File: config.mk
export PLATFORM = asap7
export DESIGN_NAME = morse_encoder
export DESIGN_NICKNAME = d
export VERILOG_FILES = /design/src/rtl/morse_encoder.sv
export SDC_FILE = /design/constraint.sdc
export NUM_CORES = 1
export LEC_CHECK = 0
export BUFFER_PORTS_ARGS = -buffer_cell BUFx2_ASAP7_75t_R
export CORE_UTILIZATION = 54
export CORNER = WC
export DETAILED_ROUTE_END_ITERATION = 16
export PLACE_DENSITY = 0.78
export SLEW_MARGIN = 40
export SYNTH_ARGS = -nofsm -noshare
export SYNTH_HDL_FRONTEND = slang
export SYNTH_SLANG_ARGS = --single-unit
export TNS_END_PERCENT = 1
File: constraint.sdc
# times in ps, capacitances in fF
create_clock -name clk -period 410 [get_ports clk]
set_input_delay 41 -clock clk [delete_from_list [all_inputs] [get_ports clk]]
set_output_delay 41 -clock clk [all_outputs]
set_load 1 [all_outputs]
File: src/rtl/morse_encoder.sv
`default_nettype none
// ============================================================================
// Module      : morse_encoder
// Description : Serialises accepted ASCII characters into timed 2-bit
//               dit/dah/gap symbols for morse_tx. Define MORSE_DIGITS_EN to
//               add the 5-element digit codes '0'-'9'.
// Revision    : 1.0 - initial release
// ============================================================================
module morse_encoder #(
  parameter int SYM_CYCLES  = 2,
  parameter int GAP_CYCLES  = 3,
  parameter int WORD_CYCLES = 7
) (
  input  logic       clk,
  input  logic       rst,
  input  logic [7:0] char_in,
  input  logic       char_valid,
  output logic       char_ready,
  output logic [0:1] ditDah_out,
  output logic       sym_valid,
  output logic       busy,
  output logic       err_char
);

`ifdef MORSE_DIGITS_EN
  localparam int c_CW = 5;
`else
  localparam int c_CW = 4;
`endif

  localparam logic [7:0] c_SYM_LAST  = 8'(SYM_CYCLES - 1);
  localparam logic [7:0] c_GAP_LAST  = 8'(GAP_CYCLES - 1);
  localparam logic [7:0] c_WORD_LAST = 8'(WORD_CYCLES - 1);

  localparam logic [1:0] c_DIT = 2'b00;
  localparam logic [1:0] c_DAH = 2'b11;
  localparam logic [1:0] c_GAP = 2'b01;

  typedef enum logic [2:0] {
    S_IDLE = 3'd0,
    S_EMIT = 3'd1,
    S_EGAP = 3'd2,
    S_LGAP = 3'd3,
    S_WGAP = 3'd4
  } state_t;

  state_t            r_state;
  logic [7:0]        r_cnt;
  logic [c_CW-1:0]   r_code;
  logic [2:0]        r_left;
  logic [1:0]        r_dd;
  logic              r_sym_valid;
  logic              r_busy;
  logic              r_ready;
  logic              r_err;

  logic [7:0]        w_upper;
  logic [2:0]        w_len;
  logic [3:0]        w_lcode;
  logic [c_CW-1:0]   w_code;
  logic              w_supported;
  logic              w_is_space;

  // Codes are left-aligned: MSB is the first element, 1 = dah.
  always_comb begin
    w_upper = char_in;
    if (char_in >= 8'h61 && char_in <= 8'h7A) begin
      w_upper = char_in - 8'h20;
    end
    w_len   = 3'd0;
    w_lcode = 4'b0000;
    case (w_upper)
      8'h41: begin w_len = 3'd2; w_lcode = 4'b0100; end // A .-
      8'h42: begin w_len = 3'd4; w_lcode = 4'b1000; end // B -...
      8'h43: begin w_len = 3'd4; w_lcode = 4'b1010; end // C -.-.
      8'h44: begin w_len = 3'd3; w_lcode = 4'b1000; end // D -..
      8'h45: begin w_len = 3'd1; w_lcode = 4'b0000; end // E .
      8'h46: begin w_len = 3'd4; w_lcode = 4'b0010; end // F ..-.
      8'h47: begin w_len = 3'd3; w_lcode = 4'b1100; end // G --.
      8'h48: begin w_len = 3'd4; w_lcode = 4'b0000; end // H ....
      8'h49: begin w_len = 3'd2; w_lcode = 4'b0000; end // I ..
      8'h4A: begin w_len = 3'd4; w_lcode = 4'b0111; end // J .---
      8'h4B: begin w_len = 3'd3; w_lcode = 4'b1010; end // K -.-
      8'h4C: begin w_len = 3'd4; w_lcode = 4'b0100; end // L .-..
      8'h4D: begin w_len = 3'd2; w_lcode = 4'b1100; end // M --
      8'h4E: begin w_len = 3'd2; w_lcode = 4'b1000; end // N -.
      8'h4F: begin w_len = 3'd3; w_lcode = 4'b1110; end // O ---
      8'h50: begin w_len = 3'd4; w_lcode = 4'b0110; end // P .--.
      8'h51: begin w_len = 3'd4; w_lcode = 4'b1101; end // Q --.-
      8'h52: begin w_len = 3'd3; w_lcode = 4'b0100; end // R .-.
      8'h53: begin w_len = 3'd3; w_lcode = 4'b0000; end // S ...
      8'h54: begin w_len = 3'd1; w_lcode = 4'b1000; end // T -
      8'h55: begin w_len = 3'd3; w_lcode = 4'b0010; end // U ..-
      8'h56: begin w_len = 3'd4; w_lcode = 4'b0001; end // V ...-
      8'h57: begin w_len = 3'd3; w_lcode = 4'b0110; end // W .--
      8'h58: begin w_len = 3'd4; w_lcode = 4'b1001; end // X -..-
      8'h59: begin w_len = 3'd4; w_lcode = 4'b1011; end // Y -.--
      8'h5A: begin w_len = 3'd4; w_lcode = 4'b1100; end // Z --..
      default: ;
    endcase
`ifdef MORSE_DIGITS_EN
    w_code = {w_lcode, 1'b0};
    case (w_upper)
      8'h30: begin w_len = 3'd5; w_code = 5'b11111; end
      8'h31: begin w_len = 3'd5; w_code = 5'b01111; end
      8'h32: begin w_len = 3'd5; w_code = 5'b00111; end
      8'h33: begin w_len = 3'd5; w_code = 5'b00011; end
      8'h34: begin w_len = 3'd5; w_code = 5'b00001; end
      8'h35: begin w_len = 3'd5; w_code = 5'b00000; end
      8'h36: begin w_len = 3'd5; w_code = 5'b10000; end
      8'h37: begin w_len = 3'd5; w_code = 5'b11000; end
      8'h38: begin w_len = 3'd5; w_code = 5'b11100; end
      8'h39: begin w_len = 3'd5; w_code = 5'b11110; end
      default: ;
    endcase
`else
    w_code = w_lcode;
`endif
    w_supported = (w_len != 3'd0);
    w_is_space  = (char_in == 8'h20);
  end

  always_ff @(posedge clk or posedge rst) begin
    if (rst) begin
      r_state     <= S_IDLE;
      r_cnt       <= 8'd0;
      r_code      <= '0;
      r_left      <= 3'd0;
      r_dd        <= c_GAP;
      r_sym_valid <= 1'b0;
      r_busy      <= 1'b0;
      r_ready     <= 1'b1;
      r_err       <= 1'b0;
    end else begin
      r_sym_valid <= 1'b0;
      r_err       <= 1'b0;
      unique case (r_state)
        S_IDLE: begin
          if (char_valid) begin
            if (w_supported) begin
              r_state     <= S_EMIT;
              r_cnt       <= 8'd0;
              r_code      <= w_code;
              r_left      <= w_len - 3'd1;
              r_dd        <= w_code[c_CW-1] ? c_DAH : c_DIT;
              r_sym_valid <= 1'b1;
              r_busy      <= 1'b1;
              r_ready     <= 1'b0;
            end else if (w_is_space) begin
              r_state <= S_WGAP;
              r_cnt   <= 8'd0;
              r_dd    <= c_GAP;
              r_busy  <= 1'b1;
              r_ready <= 1'b0;
            end else begin
              r_err <= 1'b1;
            end
          end
        end
        S_EMIT: begin
          if (r_cnt == c_SYM_LAST) begin
            r_cnt   <= 8'd0;
            r_dd    <= c_GAP;
            r_state <= (r_left != 3'd0) ? S_EGAP : S_LGAP;
          end else begin
            r_cnt <= r_cnt + 8'd1;
          end
        end
        S_EGAP: begin
          // Shift the next element into the MSB as it starts.
          if (r_cnt == c_SYM_LAST) begin
            r_cnt       <= 8'd0;
            r_state     <= S_EMIT;
            r_code      <= r_code << 1;
            r_left      <= r_left - 3'd1;
            r_dd        <= r_code[c_CW-2] ? c_DAH : c_DIT;
            r_sym_valid <= 1'b1;
          end else begin
            r_cnt <= r_cnt + 8'd1;
          end
        end
        S_LGAP: begin
          if (r_cnt == c_GAP_LAST) begin
            r_cnt   <= 8'd0;
            r_state <= S_IDLE;
            r_busy  <= 1'b0;
            r_ready <= 1'b1;
          end else begin
            r_cnt <= r_cnt + 8'd1;
          end
        end
        S_WGAP: begin
          if (r_cnt == c_WORD_LAST) begin
            r_cnt   <= 8'd0;
            r_state <= S_IDLE;
            r_busy  <= 1'b0;
            r_ready <= 1'b1;
          end else begin
            r_cnt <= r_cnt + 8'd1;
          end
        end
        default: begin
          r_state <= S_IDLE;
          r_cnt   <= 8'd0;
          r_dd    <= c_GAP;
          r_busy  <= 1'b0;
          r_ready <= 1'b1;
        end
      endcase
    end
  end

  assign char_ready = r_ready;
  assign ditDah_out = r_dd;
  assign sym_valid  = r_sym_valid;
  assign busy       = r_busy;
  assign err_char   = r_err;

endmodule
`default_nettype wire

# Yosys cells after proc, flatten, opt, wreduce, memory -nomap -nowiden
# Cells that the tools add are included.
# totals
out_inout_bits,6
wordCells,135
ff_bits,23
inputBits,11
# op_classes
n_mux,55
n_eq_ne,41
n_addsub,4
n_bitwise,2
n_reduce_logical,22
n_lt_le_gt_ge,2
# ops
operator,count
8-bit by 7-bit equality test with 1-bit output (second input constant),26
8-bit 2-to-1 mux,7
4-bit case mux with 12 select lines,1
3-bit 2-to-1 mux,13
8-bit case mux with 4 select lines,1
1-bit 2-to-1 mux,18
3-bit case mux with 5 select lines,1
2-bit 2-to-1 mux,7
2-bit inequality test (second input constant),6
3-bit case mux with 2 select lines,2
3-bit case mux with 4 select lines,1
12-bit OR reduction,1
2-bit OR reduction,6
5-bit AND reduction,2
8-bit by 1-bit adder with 8-bit output (second input constant),1
8-bit by 1-bit equality test with 1-bit output (second input constant),1
8-bit by 2-bit equality test with 1-bit output (second input constant),1
8-bit by 3-bit equality test with 1-bit output (second input constant),1
8-bit by 6-bit equality test with 1-bit output (second input constant),1
8-bit by 7-bit >= comparator with 1-bit output (second input constant),1
8-bit by 7-bit <= comparator with 1-bit output (second input constant),1
1-bit case mux with 4 select lines,2
2-bit case mux with 4 select lines,1
4-bit OR reduction,2
other kinds (17),22

# Logic depth before layout (Yosys ltp)
# depth
word_depth,10
ltp_mapped,9
mapped_depth_nobuf,7

# Worst setup path after synthesis
# Ideal clock, no wire load.
# synth_path
path_kind,register -> register
start,reg r_cnt[3]
end,reg r_cnt[2]
path_slack_ps,-48.0
synth_period_minus_slack_ps,458.0
path_stages_with_launch,9
n_path_buf,2
required_time_ps,376.7
setup_time_ps,33.3
t_arrival_ps,424.8
cell_sequence,DFFASRHQNx1 -> AND5x1 -> AND4x1 -> OR4x1 -> AND2x2 -> OAI21x1 -> BUFx2 -> AO32x1 -> BUFx2
# synth_via
elab_chain_len,3
word_cells_on_any_way,7
cone_classes,eq/ne (3); mux (4)
# synth_lines
item,line,rtl
"start, declared",48,logic [7:0] r_cnt;
"start signal, assigned",166,r_cnt <= r_cnt + 8'd1;
"start signal, assigned",179,r_cnt <= r_cnt + 8'd1;
"start signal, assigned",189,r_cnt <= r_cnt + 8'd1;
8-bit by 1-bit equality test with 1-bit output (tied with other cells),"161, 171",
"8-bit 2-to-1 mux, on equally long branches",-,
8-bit case mux with 4 select lines (*),137,unique case (r_state)
# Mark *: on every way between the ends. The rest lies on a longest branch, timed or not.
# A chain may end at the register's enable or synchronous reset.

# Worst setup path after layout
# layout_path
start,reg r_cnt[5]
end,reg r_state[1]
# layout_via
elab_chain_len,3
word_cells_on_any_way,8
cone_classes,eq/ne (7); reduce/logical (1)
# layout_lines
item,line,rtl
8-bit by 3-bit equality test with 1-bit output (tied with other cells),193,if (r_cnt == c_WORD_LAST) begin
2-bit inequality test (no source line),-,
6-bit AND reduction (no source line) (*),-,
"end signal, assigned",164,r_state <= (r_left != 3'd0) ? S_EGAP : S_LGAP;
"end, declared",47,state_t r_state;
# Marked as above.

==> run_results.csv <==
group,metric,value,unit
setup_path,timing.critical_path.to_type,"register",
min_path,hold_class,"input pin to asynchronous set/reset pin",
synthesis,ys_dominant_reg_cell,"DFFASRHQNx1_ASAP7_75t_R",
status,failed_checks,"negative setup slack",
setup_path,cp_common_cell,"OAI21x1_ASAP7_75t_R",
sta,unrepaired_setup_endpoints_after_global_routing,"yes",
sta,post-route-period-util,105,%
setup_path,critPathMaxStageDelay,98,ps
drt,wl_per_cell,1.46,um
power,p_int,0.202,mW
global_route,first_global_vias,2105,
synthesis,netlist_area,28.2,sq um
drt,num_vias,2453,
setup_path,timing.critical_path.cells,"AND5x1 -> AND4x1 -> OR3x1 -> AND2x2 -> OAI21x1 -> OR5x1 -> OAI21x1",
floorplanning,rows,26,
clocking,tritoncts_buffers,3,
cells_and_area,insertedDiodeCount,0,
status,outcome,"complete, but fails checks",
cells_and_area,commonest_non_fill_non_tap_cell_in_the_layout,"BUFx2_ASAP7_75t_R",
setup_path,crit_fanout,6,
global_route,global_route.peak_usage_layer,"M2",
synthesis,syn_area_per_cell,0.120,sq um
floorplanning,num_io_pins,17,
clocking,numClockSinks,23,
sta,finalHoldViolCount,0,
sta,fmax,2320,MHz
drt,remaining_drc_errors,0,
sta,timing.final.setup_violations,17,
synthesis,yosys_register_bits,23,
clocking,cts_tree,"built",
power,power.density,9320,mW/mm^2
place,gp_congestion,0.533,
sta,timing.final.max_slew_violations,0,
floorplanning,die_area,85.2,sq um
drt,initialDrtViolationCount,36,
synthesis,seq_area_frac_synth,30.9,%
power,switchingPower,0.137,mW
setup_path,worst-endpoint-required,449,ps
setup_path,crit_path_top_delay_cell,"DFFASRHQNx1_ASAP7_75t_R",
global_route,global_route.usage.m4,1.47,%
setup_path,crit_type,"register to register",
power,power_leakage,396,nW
global_route,use_m3,15.2,%
power,p_clk_share,8.6,%
power,total_power,0.340,mW
floorplanning,start_util,56.0,%
flow_run,max_cap_violation_count,0,
cells_and_area,fin_nets,337,
setup_path,worst-endpoint-arrival,470,ps
clocking,ctsHtreeMaxLevel,1,
cells_and_area,post_route_cells_drive_above_1_share,39.1,%
global_route,globalRoutem2Util,20.3,%
global_route,grt_remaining_overflow,0,
power,ir_drop,2950,uV
drt,viasPerCell,6.51,
place,place_hpwl,449,um
clocking,clkLatencyLatePin,72,ps
place,portBuffers,16,
power,p_seq_share,25.4,%
setup_path,cp-start-kind,"register",
sta,finClkSkew,8.66,ps
synthesis,yosysWarningCount,1,
global_route,grt_start_max_net_pins,16,
cells_and_area,finalCoreUtilization,72.3,%
global_route,wire_length_of_the_first_global_routing_pass,918,um
synthesis,yosys.cell_types.count,35,
synthesis,synthesis.instances,236,
synthesis,async_flop_share,100,%
sta,worst_slack,-21.0,ps
clocking,cts_buffer_depth,2,
floorplanning,core_region_area,50.4,sq um
sta,tightestPinTransition,101,ps
cells_and_area,area.growth.synth_to_final,29.1,%
power,swShare,40.3,%
clocking,clk_transition_reported_paths,62,ps
floorplanning,dieWidth,9.23,um
sta,slew-limit-headroom,68.4,%
clocking,ctsRootBufferMaster,"BUFx2_ASAP7_75t_R",
drt,router_iterations_before_antenna_repair,2,
power,combinationalPowerShare,66.0,%
floorplanning,die_height,9.23,um
drt,final_antenna_net_count,0,
sta,final.min_clock_period,431,ps
cells_and_area,mostFrequentLayoutCells,"BUFx2_ASAP7_75t_R, INVx1_ASAP7_75t_R, AO21x1_ASAP7_75t_R, DFFASRHQNx1_ASAP7_75t_R, TIEHIx1_ASAP7_75t_R",
drt,totalWireLength,549,um
global_route,grt_usage,7.95,%
## power by group through the flow
stage | Combinational (mW) | Sequential, mW | Clock, mW
after global routing | 0.234 | 0.0876 | 0.0310
after CTS | 0.222 | 0.0860 | 0.0297
after global placement | 0.215 | 0.0870 | 0
after detailed placement | 0.218 | 0.0875 | 0
final | 0.224 | 0.0864 | 0.0293
after floorplan | 0.168 | 0.0825 | 0
## critical path: cells and delay by family (launching register included)
kind | cells | cell delay, ps
DFF | 1 | 98
AOI/OAI and AO/OA | 2 | 48
and+or+nand+nor | 5 | 252
## final cells by class
cell class | instances | area, sq um
fill | 312 | 14.0
timing repair buffer | 77 | 6.23
clock buffer | 4 | 0.423
multi-input combinational | 168 | 17.2
sequential | 23 | 8.72
tie | 23 | 1.01
tap | 52 | 1.52
inverter | 30 | 1.40
## metrics by stage
stage               hold WS (ps)  worst slack, ps  area (sq um)  cells  TNS (ps)
floorplan                   49.8            -29.9          29.3    258      -319
global placement            83.8            -18.1          35.6    370      -186
detailed placement          84.2            -22.9          35.6    370      -269
CTS                         3.00            -20.6          36.3    376      -192
global route                1.85            -36.1          36.5    377      -430
finish                      1.26            -21.0          36.5    377      -211
## sequential cells by signal, indices dropped and copies added (netlist names)
name        flops
busy            1
char_ready      1
ditDah_out      2
err_char        1
r_cnt           8
r_code          3
r_left          3
r_state         3
sym_valid       1
## timing repair
item,in CTS,in global routing
pin swaps,10,2
hold buffers,1,1
hold endpoints to repair,1,13
setup buffers,1,0
resized for setup,6,2
cloned,0,0
setup endpoints to repair,19,21
## path summary, 6_finish.rpt
| path | start | endpoint | slack (ps) | depth (start not counted) |
|---|---|---|---|---|
| min in group clk | char_valid | err_char | 24 | 3 |
| worst max-delay path | r_cnt[5] | r_state[1] | -21 | 7 |
| worst max register to register | r_cnt[5] | r_state[1] | -21 | 7 |
| max in group asynchronous | rst | r_cnt[6] | 300 | 4 |
| worst min register to register | busy | busy | 83 | 1 |
| worst min-delay path | rst | r_state[2] | 1 | 3 |
## per-layer routing
layer | wire, um | part of all wire, %
M7 | 0 | 0
M6 | 0 | 0
M5 | 7 | 1.3
M4 | 58 | 11
M3 | 269 | 49
M2 | 214 | 39
## logic make-up after synthesis
family | share of synthesized area [%]
simple gates | 31.1
compound gates | 28.1
buf+inv | 8.63
flops | 30.9
xor+xnor | 1.14
other cells | 0.155
## synthesized netlist by cell type (2+ instances only)
library cell / count / area (sq um)
NOR2x1_ASAP7_75t_R: 11 / 0.962
OR4x1_ASAP7_75t_R: 7 / 0.714
AND4x1_ASAP7_75t_R: 8 / 0.816
AND3x1_ASAP7_75t_R: 8 / 0.700
AO32x1_ASAP7_75t_R: 5 / 0.583
AO21x2_ASAP7_75t_R: 2 / 0.204
AND2x2_ASAP7_75t_R: 9 / 0.787
AOI22x1_ASAP7_75t_R: 3 / 0.437
OR3x1_ASAP7_75t_R: 19 / 1.66
OA22x2_ASAP7_75t_R: 2 / 0.292
OR2x2_ASAP7_75t_R: 7 / 0.612
OR5x1_ASAP7_75t_R: 3 / 0.350
DFFASRHQNx1_ASAP7_75t_R: 23 / 8.72
OA211x2_ASAP7_75t_R: 5 / 0.583
OA21x2_ASAP7_75t_R: 11 / 1.12
NAND2x1_ASAP7_75t_R: 19 / 1.66
AOI211x1_ASAP7_75t_R: 3 / 0.525
BUFx2_ASAP7_75t_R: 12 / 0.875
AO21x1_ASAP7_75t_R: 26 / 2.27
INVx1_ASAP7_75t_R: 29 / 1.27
AOI21x1_ASAP7_75t_R: 3 / 0.350
OAI21x1_ASAP7_75t_R: 6 / 0.700
AND5x1_ASAP7_75t_R: 3 / 0.350
(Power assumes the default switching activity.)
